## config.mk

```make
export PLATFORM = asap7
export DESIGN_NAME = instruction_fetch_flat
export DESIGN_NICKNAME = d
export VERILOG_FILES = /design/src/rtl/cpu_pkg.sv /design/src/rtl/instruction_fetch_if.sv /design/src/rtl/instruction_fetch.sv /design/src/flat_wrapper.sv
export SDC_FILE = /design/constraint.sdc
export NUM_CORES = 1
export LEC_CHECK = 0
export BUFFER_PORTS_ARGS = -buffer_cell BUFx2_ASAP7_75t_R
export CORE_ASPECT_RATIO = 1.1
export CORE_MARGIN = 1.5
export CORE_UTILIZATION = 25
export CORNER = WC
export DETAILED_ROUTE_END_ITERATION = 8
export SLEW_MARGIN = 0
export SYNTH_ARGS = -nofsm -noshare
export SYNTH_HDL_FRONTEND = slang
export SYNTH_SLANG_ARGS = --single-unit
```

## constraint.sdc

```tcl
# times in ps, capacitances in fF
create_clock -name clk -period 806 [get_ports clk]
set_input_delay 80.6 -clock clk [delete_from_list [all_inputs] [get_ports clk]]
set_output_delay 80.6 -clock clk [all_outputs]
set_load 5 [all_outputs]
```

## src/rtl/cpu_pkg.sv

```systemverilog
// cpu_pkg: shared fetch-stage types and address constants
package cpu_pkg;
  typedef enum logic [1:0] {IDLE, FETCH, HOLD, HALTED} fetch_state_t;
  localparam logic [31:0] RESET_VECTOR_DEF = 32'hBFC00000;
  localparam logic [31:0] HALT_ADDR = 32'h0;
endpackage

```

## src/rtl/instruction_fetch_if.sv

```systemverilog
// instruction_fetch_if: Avalon single-word read bus between fetch and memory
interface instruction_fetch_if;
  logic [31:0] address;
  logic        read;
  logic        waitrequest;
  logic [31:0] readdata;
  modport master (output address, read, input waitrequest, readdata);
  modport slave (input address, read, output waitrequest, readdata);
endinterface

```

## src/rtl/instruction_fetch.sv

```systemverilog
// instruction_fetch: PC ownership, Avalon instruction reads, delay-slot redirection and halt at address 0
module instruction_fetch
  import cpu_pkg::*;
#(
  parameter logic [31:0] RESET_VECTOR = RESET_VECTOR_DEF
) (
  input  logic                       clk,
  input  logic                       reset_n,
  instruction_fetch_if.master        bus,
  output logic [31:0]                instr,
  output logic                       instr_valid,
  output logic [31:0]                pc_out,
  input  logic                       stall,
  input  logic                       redirect,
  input  logic [31:0]                redirect_target,
  output logic                       active
);
  fetch_state_t state, state_d;
  logic [31:0] pc, pc_d, pending_target, target_d, instr_d, pc_out_d, next_pc;
  logic pending, pending_d, take;
  assign bus.address = pc;
  assign bus.read = state == FETCH;
  assign instr_valid = state == HOLD;
  assign active = state != HALTED;
  // A delay slot's own redirect is ignored; the earlier branch's target wins.
  assign take = !pending && redirect;
  assign next_pc = pending ? pending_target : pc_out + 32'd4;
  always_comb begin
    state_d = state;
    pc_d = pc;
    pending_d = pending;
    target_d = pending_target;
    instr_d = instr;
    pc_out_d = pc_out;
    case (state)
      IDLE: begin
        state_d = FETCH;
        pc_d = RESET_VECTOR;
      end
      FETCH: if (!bus.waitrequest) begin
        instr_d = bus.readdata;
        pc_out_d = pc;
        state_d = HOLD;
      end
      HOLD: if (!stall) begin
        pending_d = take;
        target_d = take ? {redirect_target[31:2], 2'b00} : pending_target;
        state_d = next_pc == HALT_ADDR ? HALTED : FETCH;
        pc_d = next_pc == HALT_ADDR ? pc : next_pc;
      end
      default: state_d = HALTED;
    endcase
  end
  always_ff @(posedge clk) begin
    if (!reset_n) begin
      state <= IDLE;
      pc <= RESET_VECTOR;
      pending <= 1'b0;
      pending_target <= '0;
      instr <= '0;
      pc_out <= '0;
    end else begin
      state <= state_d;
      pc <= pc_d;
      pending <= pending_d;
      pending_target <= target_d;
      instr <= instr_d;
      pc_out <= pc_out_d;
    end
  end
endmodule

```

## src/flat_wrapper.sv

```systemverilog
// flat-port wrapper written by rule: the top's interface ports become plain ports
module instruction_fetch_flat import cpu_pkg::*;
#(
  parameter logic [31:0] RESET_VECTOR = RESET_VECTOR_DEF
)
  (clk, reset_n, instr, instr_valid, pc_out, stall, redirect, redirect_target, active, bus_address, bus_read, bus_waitrequest, bus_readdata);
  instruction_fetch_if bus_i ();
  input  logic clk;
  input  logic reset_n;
  output logic [31:0] instr;
  output logic instr_valid;
  output logic [31:0] pc_out;
  input  logic stall;
  input  logic redirect;
  input  logic [31:0] redirect_target;
  output logic active;
  output wire logic [$bits(bus_i.address)-1:0] bus_address;
  output wire logic [$bits(bus_i.read)-1:0] bus_read;
  input wire logic [$bits(bus_i.waitrequest)-1:0] bus_waitrequest;
  input wire logic [$bits(bus_i.readdata)-1:0] bus_readdata;
  assign bus_address = bus_i.address;
  assign bus_read = bus_i.read;
  assign bus_i.waitrequest = bus_waitrequest;
  assign bus_i.readdata = bus_readdata;
  instruction_fetch #(.RESET_VECTOR(RESET_VECTOR)) u_core (.clk(clk), .reset_n(reset_n), .bus(bus_i), .instr(instr), .instr_valid(instr_valid), .pc_out(pc_out), .stall(stall), .redirect(redirect), .redirect_target(redirect_target), .active(active));
endmodule
```

Yosys cells after proc, flatten, opt, wreduce, memory -nomap -nowiden
Index checks and enable logic that the tools add are counted.

storage, ports and cells
  bits in registers = 129

cells by class
  $add $sub $neg = 1
  reductions and logical operators = 10
  eq/ne operators = 6
  bitwise gates (word level) = 2
  muxes and demuxes = 8

operator list
  cell                     count
  $mux W32                 3
  $pmux W32 S2             1
  $add A32 B3 Y32 const B  1
  $logic_not A32 Y1        1
  $ne A2 B2 Y1 const B     4
  $mux W2                  3
  $pmux W2 S3              1
  $reduce_and A2 Y1        3
  $reduce_and A3 Y1        2
  $eq A2 B1 Y1 const B     1
  $eq A2 B2 Y1 const B     1
  $logic_not A2 Y1         1
  $not A1 Y1               2
  $reduce_bool A2 Y1       1
  $logic_and A1 B1 Y1      1
  $logic_not A1 Y1         1

Depth between registers and ports, before layout
Gate-level depths: netlist of the first run.

  word-level depth = 6
  depth in mapped cells = 14

Worst setup path after synthesis of the first run
OpenSTA, ideal clock, no wires.

  kind = register -> register
  start point = reg u_core.pc_out[3]
  end point = reg u_core.pc[17], in the netlist u_core.bus.address[17]
  period minus slack after synthesis = 704.3 ps
  slack = 101.7 ps
  path buffers = 5
  stages on the path, launching flop included = 15
  arrival = 674.4 ps
  path through = DFFHQNx1 BUFx4f OR5x1 BUFx6f OR4x1 BUFx6f OR5x1 XNOR2x2 AO21x1 AND4x2 AO21x1 BUFx6f NAND2x2 BUFx12f OAI22x1

between the ends
  longest elaborated chain between the ends = 5
  elaborated cells between the ends (all ways) = 8
  classes of those cells = 1 x add/sub; 1 x eq/ne; 4 x mux; 2 x reduce/logical

RTL lines
  element                                                             line                     source
  start, declared                                                     instruction_fetch.sv:12  output logic [31:0] pc_out,
  start signal, assigned                                              instruction_fetch.sv:68  pc_out <= pc_out_d;
  $add A32 B3 Y32 *                                                   instruction_fetch.sv:27  assign next_pc = pending ? pending_target : pc_out + 32'd4;
  $mux W32 *                                                          instruction_fetch.sv:27
  $logic_not A32 Y1 / $mux W32 (equally long branches)                instruction_fetch.sv:49  pc_d = next_pc == HALT_ADDR ? pc : next_pc;
  $ne A2 B2 Y1 (no line) / $mux W32 (equally long branches)           n/a
  $reduce_and A3 Y1 (no line) / $pmux W32 S2 (equally long branches)  n/a
  end signal, assigned                                                instruction_fetch.sv:64  pc <= pc_d;
  end, declared                                                       instruction_fetch.sv:19  logic [31:0] pc, pc_d, pending_target, target_d, instr_d, pc_out_d, next_pc;

Every way passes the cells marked *; elsewhere a longest branch is shown, timed or not. The select of a mux whose other input is x is not followed.
A chain may end at the register's enable or synchronous reset.

Final worst setup path of the first run
  start point = reg u_core.pc_out[13]
  end point = reg u_core.pc[2], in the netlist u_core.bus.address[2]

between the ends
  longest elaborated chain between the ends = 5

RTL lines
  element                      line
  $add A32 B3 Y32              instruction_fetch.sv:27
  $mux W32                     instruction_fetch.sv:27
  $logic_not A32 Y1            instruction_fetch.sv:49
  $ne A2 B2 Y1 (no line)       n/a
  $reduce_and A3 Y1 (no line)  n/a

Every way passes these cells.

==> results of run 1 <==
==> synth_stat cells <==
| cell | count | area [sq um] |
|---|---|---|
| BUFx2 | 148 | 10.79 |
| DFFHQNx1 | 129 | 37.62 |
| NAND2x1 | 105 | 9.185 |
| INVx1 | 103 | 4.505 |
| OA211x2 | 99 | 11.55 |
| AND2x2 | 28 | 2.449 |
| NOR2x1 | 21 | 1.837 |
| OAI22x1 | 19 | 2.770 |
| AO21x1 | 18 | 1.575 |
| OR4x1 | 18 | 1.837 |
| AND3x1 | 12 | 1.050 |
| OR2x2 | 12 | 1.050 |
| OA21x2 | 11 | 1.123 |
| OR3x1 | 11 | 0.9623 |
| XNOR2x2 | 11 | 1.764 |
| AND4x1 | 8 | 0.8165 |
| OAI21x1 | 7 | 0.8165 |
| AND5x1 | 6 | 0.6998 |
| AO32x1 | 6 | 0.6998 |
| OA31x2 | 6 | 1.312 |
| OR5x1 | 5 | 0.5832 |
| AO221x1 | 4 | 0.5832 |
| AOI21x1 | 4 | 0.4666 |
| NAND3x1 | 4 | 0.6415 |
| NOR3x1 | 4 | 0.6415 |
| BUFx6f | 3 | 0.4374 |
| AO31x2 | 2 | 0.4666 |
| BUFx12f | 2 | 0.5249 |
| BUFx3 | 2 | 0.1750 |
| NAND2x2 | 2 | 0.2916 |
| AND4x2 | 1 | 0.1166 |
| AO22x1 | 1 | 0.1312 |
| AOI211x1 | 1 | 0.1750 |
| BUFx4f | 1 | 0.1166 |
| OA222x2 | 1 | 0.1750 |
==> power breakdown <==
| group | total (mW) | internal [mW] | switching, mW |
|---|---|---|---|
| clock network | 0.188 | 0.122 | 0.0657 |
| registers | 0.168 | 0.161 | 0.00688 |
| logic | 0.0738 | 0.0339 | 0.0389 |
==> metrics by stage <==
stage                     hold slack (ps)    util  worst slack [ps]  instance area (sq um)  power (mW)
after floorplan                     74.44       -             101.7                  99.93      0.2323
after global placement              76.52  0.2695             52.03                  106.5      0.2423
after detailed placement            77.44  0.2695             43.72                  106.5      0.2426
after CTS                         0.01368  0.2904             35.13                  114.7      0.4309
after global routing                12.49  0.2974             11.95                  117.5      0.4424
final                               19.43  0.2974             34.96                  117.5      0.4298
==> critical path: stages, from the launching register on <==
cell and delay, ps:
DFFHQNx1 113, OR4x1 90, OR4x1 84, OR4x1 80
NAND3x1 38, AND4x1 53, AND4x1 52, AO21x1 86
NAND2x2 87, OAI22x1 39
==> metal layers <==
| layer | track usage | part of all wire | vias to the layer above |
|---|---|---|---|
| M2 | 0.1243 | 0.39 | 3856 |
| M4 | 0.02453 | 0.084 | 118 |
| M6 | 0 | 0 | 0 |
| M3 | 0.1089 | 0.47 | 412 |
| M5 | 0.02762 | 0.059 | 0 |
| M1 | - | - | 2877 |
| M7 | 0 | 0 | - |
==> final timing paths <==
kind / startpoint / slack, ps / end
worst max-delay path: u_core.pc_out[13] / 35 / u_core.bus.address[2]
worst min register to register: u_core.bus.address[3] / 78 / u_core.bus.address[3]
worst max register to register: u_core.pc_out[13] / 35 / u_core.bus.address[2]
worst min-delay path: bus_waitrequest / 19 / u_core.state[1]
==> flip-flops by register name, indices dropped and copies added, names as in the netlist <==
signal	count
u_core.bus.address	32
u_core.instr	32
u_core.pc_out	32
u_core.pending	1
u_core.pending_target	30
u_core.state	2
==> cells by family (layout without fill, tap and decap cells) <==
kind of cell,Yosys count,count (layout)
buffers and inverters,259,388
and+or+nand+nor,237,237
AOI/OAI and AO/OA,179,179
DFF,129,129
xor gates and xnor gates,11,11
==> cell usage in the layout (no fill, tap or decap), drive strengths merged, types with 5 or more instances in the layout <==
master,n
AND2,28
AND3,12
AND4,9
AND5,6
AO21,18
AO32,6
BUF,279
DFFHQN,129
INV,109
NAND2,107
NOR2,21
OA21,11
OA211,99
OA31,6
OAI21,7
OAI22,19
OR2,12
OR3,11
OR4,18
OR5,5
XNOR2,11
==> area by class of cell <==
type                    count  share of cell area
multi-input cells         427              0.3895
flip-flops and latches    129              0.3202
repair buffers            253              0.1596
clock buffers              26             0.04926
inverters                 103             0.03846
well taps                 154             0.03821
clock inverters             6            0.004839
==> timing repair <==
action	4_1_cts	5_1_grt
endpoints found under the setup margin	0	1
hold buffers	26	38
endpoints found under the hold margin	25	38
==> run metrics, run 1 <==
multi-input combinational cell area=45.77 sq um; root buffer cell=BUFx4; Layout area overhead=17.60%; Max IR drop VDD=1.548 mV; Residual DRC=0; Worst-path clk slew=23 ps; Ports=between 150 and 200; initial core utilization=0.2529; PwrDens=3658 nW/um^2; clock sink count=129; worst setup path class=reg2reg; Worst Skew=8.565 ps; Final setup viols=0; Max Fclk=1.297 GHz; Worst setup SP type=flop; Synth Register Bits=129; R2R cell count=9; Tcrit/Tclk final=0.9566; H-tree depth=4; CP max FO=19; Max Cap Viol=0; worst-margin pin slew=approximately 240 ps; GRT Resource Usage Total=0.05791; Clock Latency Late Sink=126 ps; Inst Count DP=1,002; number of global-route vias before repair=around 6,400; final-stage net count=1,000; largest net degree at the start of global routing=87; Die Y=about 24 um; M3 routed WL=~1200 um; Synth Net Count=884; unrepaired setup endpoints after global routing=false; DR vias=7,263; Antenna Violating Nets Remaining=0; Synth cell types=35; post-synthesis compound-gate area fraction=0.2186; vias per cell=~6.6; Cells after Synth=roughly 820; outcome=finished, final reports clean; global-route wire length before repair=3777 um; Core ar.=a little under 400 sq um; Die X=22.06 um; Relative slew margins=0.2461; Synth warnings=1; setup TNS=0 ps; M4 WL post-DR=217 um; largest family of logic cells by synthesized area=simple AND/OR/NAND/NOR gates; DRT iter0 DRCs=213; Leak Pwr=1544 nW; WHS Path Cells=4; Seq/Total Area, Yosys=0.3764; sequential cell area=approximately 38 sq um; Die Area=528.8 sq um; CP Capture Type=flop; overall routed net length=2591 um; Final Hold Fails=0; simple-gate share of the synthesized area=0.2218; Adder-Cell Fraction of Synth Area=0; share of cells above drive strength 1=0.4873; drt pass-1 iters=4; post-route minimum period=771.0 ps; # rows=77; Avg Cell Area, Syn=roughly 0.12 sq um; fillcell total=1,785; Worst EP required=900 ps; Finished Layout Cells=roughly 1,100; Hold Path Class=in2reg; post-CTS sizing=0; M2 WL=roughly 1000 um; maximum clock path buffer count=2; XOR/XNOR share of the synthesized area=0.01765; Max Slew Vio Count=0; postcts setup bufs=0; worst endpoint data arrival time=865 ps; port buffer count=165; Placer Congestion=0.5639; TritonCTS clock tree=built; total global routing overflow=0; number of buffers created by CTS=17; Synth Cell Area=roughly 100 sq um; Wirelength per Cell=roughly 2.4 um; Diodes inserted=0; hpwl dp=1956 um
Power figures use the tool's default switching activity.
==> run 2, diff against run 1 <==
--- a/config.mk
+++ b/config.mk
@@ -5,7 +5,9 @@
 export SDC_FILE = /design/constraint.sdc
 export NUM_CORES = 1
 export LEC_CHECK = 0
+export ABC_AREA = 1
 export BUFFER_PORTS_ARGS = -buffer_cell BUFx2_ASAP7_75t_R
+export CAP_MARGIN = 20
 export CORE_ASPECT_RATIO = 1.1
 export CORE_MARGIN = 1.5
 export CORE_UTILIZATION = 25
==> run 2 against run 1 <==
Flip-flop and latch count stayed put. Clock power is 26% higher. Synthesized area is 6.4% higher. Via count is 8.2% higher. Critical endpoint is now u_core.bus.address[0].
==> run metrics, run 2 <==
sequential share of power=0.344 (-0.046); global-route wire length before repair=4231 um (+12%); Placer Congestion=0.5542 (-1.7%); Worst EP required=903 ps (+3 ps); Tcrit/Tclk final=0.8630 (-0.09364); Worst Skew=9.404 ps (+0.8389 ps); setup ws final=110.4 ps (+75.47 ps); RR Startpoint=u_core.pc_out[2]; Net Sw Frac=0.2711 (+0.01183); combinational cell fraction of total power=0.173 (about the same); Hold Crit Start=stall; DRT iter0 DRCs=119 (-44%); Net Sw Power=0.1324 mW (+19%); number of buffers created by CTS=17 (unchanged); total global routing overflow=0 (unchanged); Max IR drop VDD=1.566 mV (+1.2%); outcome=finished, final reports clean; Cells after Synth=894 (+9.7%); most frequent cells after synthesis=OA21x2 (161), INVx1 (146), DFFHQNx1 (129), NAND2x1 (108), NOR2x1 (102); R2R cell count=13 (+4); CP max FO=23 (+4); worst-margin pin slew=269.6 ps (+28.32 ps); overall routed net length=2837 um (+9.5%); count leader, synth=OA21x2; CP Capture Type=flop; setup TNS=0 ps (unchanged); clock sink count=129 (unchanged); Synth Net Count=963 (+8.9%); vias per cell=6.329 (-4.3%); Min Hold Slack=5.709 ps (-13.72 ps); cell mode on critical path=NAND2x1; postcts setup bufs=0 (unchanged); drt pass-1 iters=3 (-1); WHS Path Cells=3 (-1); Core ar.=418.1 sq um (+5.8%); Synth Cell Area=106.3 sq um (+6.4%); worst endpoint data arrival time=792 ps (-72 ps); Top FF cell, synth=DFFHQNx1; final-stage net count=1,140 (+14%); Max Slew Vio Count=0 (unchanged); Leak Pwr=1770 nW (+15%); cell type with the largest total area after synthesis=DFFHQNx1; Ports=168 (unchanged); fillcell total=1,993 (+12%); Relative slew margins=0.1576 (-0.08851); Finished Layout Cells=1,242 (+13%); internal power=0.3541 mW (+12%); largest cells by area after synthesis=DFFHQNx1 (35%), OA21x2 (15%), NAND2x1 (8.9%); root buffer cell=BUFx8; initial core utilization=0.2543 (+0.001402); hpwl dp=2103 um (+7.5%); Worst setup SP type=flop; Die Y=24.63 um (+2.8%); post-route minimum period=695.6 ps (-75.47 ps); Max Used Layer=M5; Die Area=558.1 sq um (+5.5%); R2R Path End=u_core.bus.address[0]; worst setup path class=reg2reg; Die X=22.66 um (+2.7%); M4 WL post-DR=231 um (+6.5%); M3 routed WL=1323 um (+9.2%); DR vias=7,861 (+8.2%); Final setup viols=0 (unchanged); Layout area overhead=22.57%; maximum clock path buffer count=2 (unchanged); commonest non-fill, non-tap cell in the layout=BUFx2; port buffer count=165 (unchanged); Post-Layout Inst Area=130.3 sq um (+11%); share of cells above drive strength 1=0.4363 (-0.05094); largest net degree at the start of global routing=65 (-25%); number of global-route vias before repair=7,327 (+14%); Wirelength per Cell=2.284 um (-3.2%); PwrDens=3746 nW/um^2 (+2.4%); Hold Path Class=in2reg; Residual DRC=0 (unchanged); Clock Latency Late Sink=115 ps (-10 ps); most frequent cells in the layout=BUFx2 (213), OA21x2 (161), INVx1 (142); TritonCTS clock tree=built; # rows=79 (+2.6%); Final Hold Fails=0 (unchanged); Synth warnings=1 (unchanged); Clock power frac=0.483 (+0.045); Max Fclk=1.438 GHz (+11%); Avg Cell Area, Syn=0.1189 sq um (-3.0%); slowest cell on the critical path=DFFHQNx1; Synth cell types=32 (-8.6%); CP cell instances=NOR2x2 -> NAND2x2 -> NOR2x1 -> NAND2x1 -> NOR2x1 -> XOR2x2 -> AOI21x1 -> NAND2x1 -> INVx2 -> NAND2x1 -> OAI21x1 -> NAND2x2 -> OAI21x1; Diodes inserted=0 (unchanged); R2R Setup Slk=110 ps (+75 ps); Max Cap Viol=0 (unchanged); Synth Register Bits=129 (unchanged); Synth top area share=0.3538 (-0.02261); Crit path largest cell delay=108 ps (-5 ps); Seq/Total Area, Yosys=0.3538 (-0.02261); GRT Resource Usage Total=0.06193 (+0.004026); Worst-path clk slew=19 ps (-4 ps); hold endpoint=u_core.state[0]; Inst Count DP=1,165 (+16%); M2 WL=1138 um (+13%); Antenna Violating Nets Remaining=0 (unchanged); unrepaired setup endpoints after global routing=false; DP Area=118.5 sq um (+11%); Synth async-reset ratio=0 (unchanged); H-tree depth=4 (unchanged); pre-CTS WS=120.3 ps (+76.61 ps)
-- run 2: changes by cell type after synthesis, moves of 34 or more --
cell / before / now
OAI21x1: 7 / 47
AOI21x1: 4 / 38
OA21x2: 11 / 161
OA211x2: 99 / 14
NOR2x1: 21 / 102
INVx1: 103 / 146
BUFx2: 148 / 47
-- run 2: worst max-delay path by stage --
stage | startpoint | to | depth (start not counted)
2_1_floorplan | u_core.pc_out[2] | u_core.bus.address[10] | 13
3_3_place_gp | u_core.pc_out[2] | u_core.bus.address[2] | 13
3_5_place_dp | u_core.pc_out[2] | u_core.bus.address[1] | 13
4_1_cts | u_core.pc_out[2] | u_core.bus.address[12] | 13
5_1_grt | u_core.pc_out[2] | u_core.bus.address[10] | 14
6_report | u_core.pc_out[2] | u_core.bus.address[0] | 13
-- run 2: cells by family (layout without fill, tap and decap cells) --
kind of cell | after synthesis | after routing | share of synthesized area
flip-flops | 129 | 129 | 0.3538
buffers and inverters | 211 | 401 | 0.1131
AO/OA/AOI/OAI | 273 | 273 | 0.2783
XOR/XNOR | 9 | 9 | 0.01371
AND/OR/NAND/NOR | 272 | 272 | 0.2411
-- run 2: layout make-up --
class                      instances  area (sq um)  area share
clock buffer                      23         7.232     0.05549
sequential                       129         37.65      0.2889
inverter                         150         6.692     0.05135
timing repair buffer             219         16.15      0.1240
tap                              158         4.607     0.03535
clock inverter                     9         1.312     0.01007
multi-input combinational        554         56.67      0.4349
-- run 2: what timing repair did --
item,4_1_cts,5_1_grt
hold buffers,42,3
gates resized for setup,0,0
endpoints found under the hold margin,42,3
-- run 2: worst max-delay path, delay by kind of cell (launching register included) --
family,cells,cell delay [ps]
compound gates,3,82
xor+xnor,1,58
buf+inv,1,16
flops,1,108
simple gates,8,391
-- run 2: per-stage QoR --
| stage | utilization | total power [mW] |
|---|---|---|
| 2_1_floorplan | - | 0.2370 |
| 3_3_place_gp | 0.2834 | 0.2544 |
| 3_5_place_dp | 0.2834 | 0.2547 |
| 4_1_cts | 0.3112 | 0.4926 |
| 5_1_grt | 0.3117 | 0.5029 |
| 6_report | 0.3117 | 0.4882 |
-- run 2: routing by layer --
metal | GRT usage | up-vias
M1 | - | 3161
M2 | 0.1361 | 4216
M3 | 0.1187 | 366
M4 | 0.02290 | 118
M5 | 0.02611 | 0
M6 | 0 | 0
M7 | 0 | -
-- run 2: power groups by stage --
stage	logic [mW]	registers, mW	clock network, mW
floorplan	0.0659	0.171	0
global placement	0.0822	0.172	0
detailed placement	0.0824	0.172	0
CTS	0.0855	0.168	0.239
global route	0.0892	0.168	0.246
finish	0.0847	0.168	0.236
==> run 3, diff against run 2 <==
--- a/config.mk
+++ b/config.mk
@@ -13,6 +13,7 @@
 export CORE_UTILIZATION = 25
 export CORNER = WC
 export DETAILED_ROUTE_END_ITERATION = 8
+export PLACE_DENSITY_LB_ADDON = 0.12
 export SLEW_MARGIN = 0
 export SYNTH_ARGS = -nofsm -noshare
 export SYNTH_HDL_FRONTEND = slang
==> run 3 against run 2 <==
Global-route usage up 0.42 points. Via count decreased by 1.3%. Fmax rose by 0.43%. Count of clock-buffer cells in the layout is 4 higher. Flip-flop and latch count is the same. Setup slack gained 3.0 ps. Clock power is 3% lower. Cell count did not move. Power shrank 1.4%. Register-to-register slack improved by 3 ps. First-iteration DRC count down 41%. Combinational power rose by 0.5%. Largest power group unchanged.
==> run metrics, run 3 (synthesis gave the netlist of run 2 again) <==
outcome=finished, final reports clean; WHS Path Cells=2 (-1); Hold Crit Start=redirect_target[17]; R2R cell count=14 (+1); drt pass-1 iters=4 (+1); Clock Latency Late Sink=115 ps (about the same); H-tree depth=4 (unchanged); Die X=22.66 um (unchanged); largest net degree at the start of global routing=68 (+4.6%); Max Fclk=1.444 GHz (+0.43%); number of buffers created by CTS=17 (unchanged); port buffer count=165 (unchanged); worst endpoint data arrival time=779 ps (-13 ps); Max Slew Vio Count=0 (unchanged); Ports=168 (unchanged); Placer Congestion=0.5516 (-0.47%); most frequent cells in the layout=BUFx2 (216), OA21x2 (161), INVx1 (142); Leak Pwr=1765 nW (-0.29%); hpwl dp=2240 um (+6.5%); commonest non-fill, non-tap cell in the layout=BUFx2; post-route minimum period=692.6 ps (-2.984 ps); RR Startpoint=u_core.pc_out[2]; Min Hold Slack=7.748 ps (+2.039 ps); share of cells above drive strength 1=0.4363 (unchanged); Final Hold Fails=0 (unchanged); worst-margin pin slew=254.4 ps (-15.13 ps); DRT iter0 DRCs=70 (-41%); Worst Skew=8.558 ps (-0.8462 ps); R2R Setup Slk=113 ps (+3 ps); Hold Path Class=in2reg; Die Y=24.63 um (unchanged); total global routing overflow=0 (unchanged); Worst-path clk slew=18 ps (about the same); Diodes inserted=0 (unchanged); postcts setup bufs=0 (unchanged); PwrDens=3710 nW/um^2 (-0.97%); Worst setup SP type=flop; Layout area overhead=22.00%; overall routed net length=3052 um (+7.6%); vias per cell=6.246 (-1.3%); clock sink count=129 (unchanged); global-route wire length before repair=4448 um (+5.1%); R2R Path End=u_core.bus.address[7]; Relative slew margins=0.2049 (+0.04730); Antenna Violating Nets Remaining=0 (unchanged); Worst EP required=893 ps (-10 ps); TritonCTS clock tree=built; hold_buf cts=44 (+4.8%); Max Cap Viol=0 (unchanged); # rows=79 (unchanged); post-CTS sizing=0 (unchanged); worst setup path class=reg2reg; GRT Resource Usage Total=0.06613 (+0.004192); root buffer cell=BUFx8; number of global-route vias before repair=7,331 (+0.055%); Residual DRC=0 (unchanged); Tcrit/Tclk final=0.8593 (-0.003702); Die Area=558.1 sq um (unchanged); Core ar.=418.1 sq um (unchanged); Max IR drop VDD=1.484 mV (-5.2%); Final setup viols=0 (unchanged); initial core utilization=0.2543 (unchanged); maximum clock path buffer count=2 (unchanged); final-stage net count=1,140 (unchanged); setup TNS=0 ps (unchanged); DR vias=7,758 (-1.3%); hold endpoint=u_core.pending_target[17]; unrepaired setup endpoints after global routing=false; CP max FO=22 (-4.3%); CP Capture Type=flop; Wirelength per Cell=2.457 um (+7.6%)
## run 3: changes by cell type in the layout (fill, tap and decap cells not counted), sizes merged
cell	delta
CKINVDC	-2
BUF	+4
INV	-2
## run 3: layer usage
metal,global-route usage,routed length [um]
M3,0.1269,1407
M6,0,0
M7,0,0
M2,0.1469,1314
M4,0.02631,203
M5,0.02405,126
## run 3: power by group
| part | switching, mW | total [mW] | internal (mW) |
|---|---|---|---|
| logic | 0.0490 | 0.0851 | 0.0349 |
| clock network | 0.0713 | 0.228 | 0.156 |
| registers | 0.00602 | 0.168 | 0.162 |
| total | 0.126 | 0.481 | 0.353 |
## run 3: how the worst max path moves through the flow
stage	startpoint	end	slack, ps	depth (start not counted)
5_1_grt	u_core.pending	u_core.bus.address[7]	69	16
3_5_place_dp	u_core.pending	u_core.bus.address[7]	110	16
6_report	u_core.pc_out[2]	u_core.bus.address[7]	113	14
3_3_place_gp	u_core.pc_out[2]	u_core.bus.address[5]	114	14
2_1_floorplan	u_core.pc_out[2]	u_core.bus.address[10]	204	13
4_1_cts	u_core.pending	u_core.bus.address[7]	106	16
## run 3: stage by stage
| stage | setup slack, ps | area [sq um] | power, mW | instances | utilization |
|---|---|---|---|---|---|
| floorplan | 203.5 | 106.3 | 0.2370 | 894 | - |
| global placement | 113.7 | 118.7 | 0.2560 | 1166 | 0.2838 |
| detailed placement | 110.3 | 118.7 | 0.2559 | 1166 | 0.2838 |
| CTS | 105.9 | 129.7 | 0.4878 | 1242 | 0.3102 |
| global route | 68.76 | 129.7 | 0.4966 | 1242 | 0.3102 |
| finish | 113.4 | 129.7 | 0.4812 | 1242 | 0.3102 |
## run 3: layout make-up
cell class / count / area (sq um)
Fill cell: 2039 / 288.4
Multi-Input combinational cell: 554 / 56.67
Sequential cell: 129 / 37.65
Timing Repair Buffer: 219 / 16.24
Clock buffer: 27 / 7.480
Inverter: 150 / 6.692
Tap cell: 158 / 4.607
Clock inverter: 5 / 0.3645
## run 3: worst max-delay path, stage by stage, from the launching register on
cell and delay (ps):
DFFHQNx1 107, NOR2x2 58, NAND2x2 46, NOR2x2 44
NAND2x2 42, XOR2x1 40, AOI21x1 25, NAND2x1 39
NOR2x1 30, NAND2x1 31, NOR2x1 37, AOI21x1 21
BUFx3 81, NAND2x1 35, OAI21x1 17
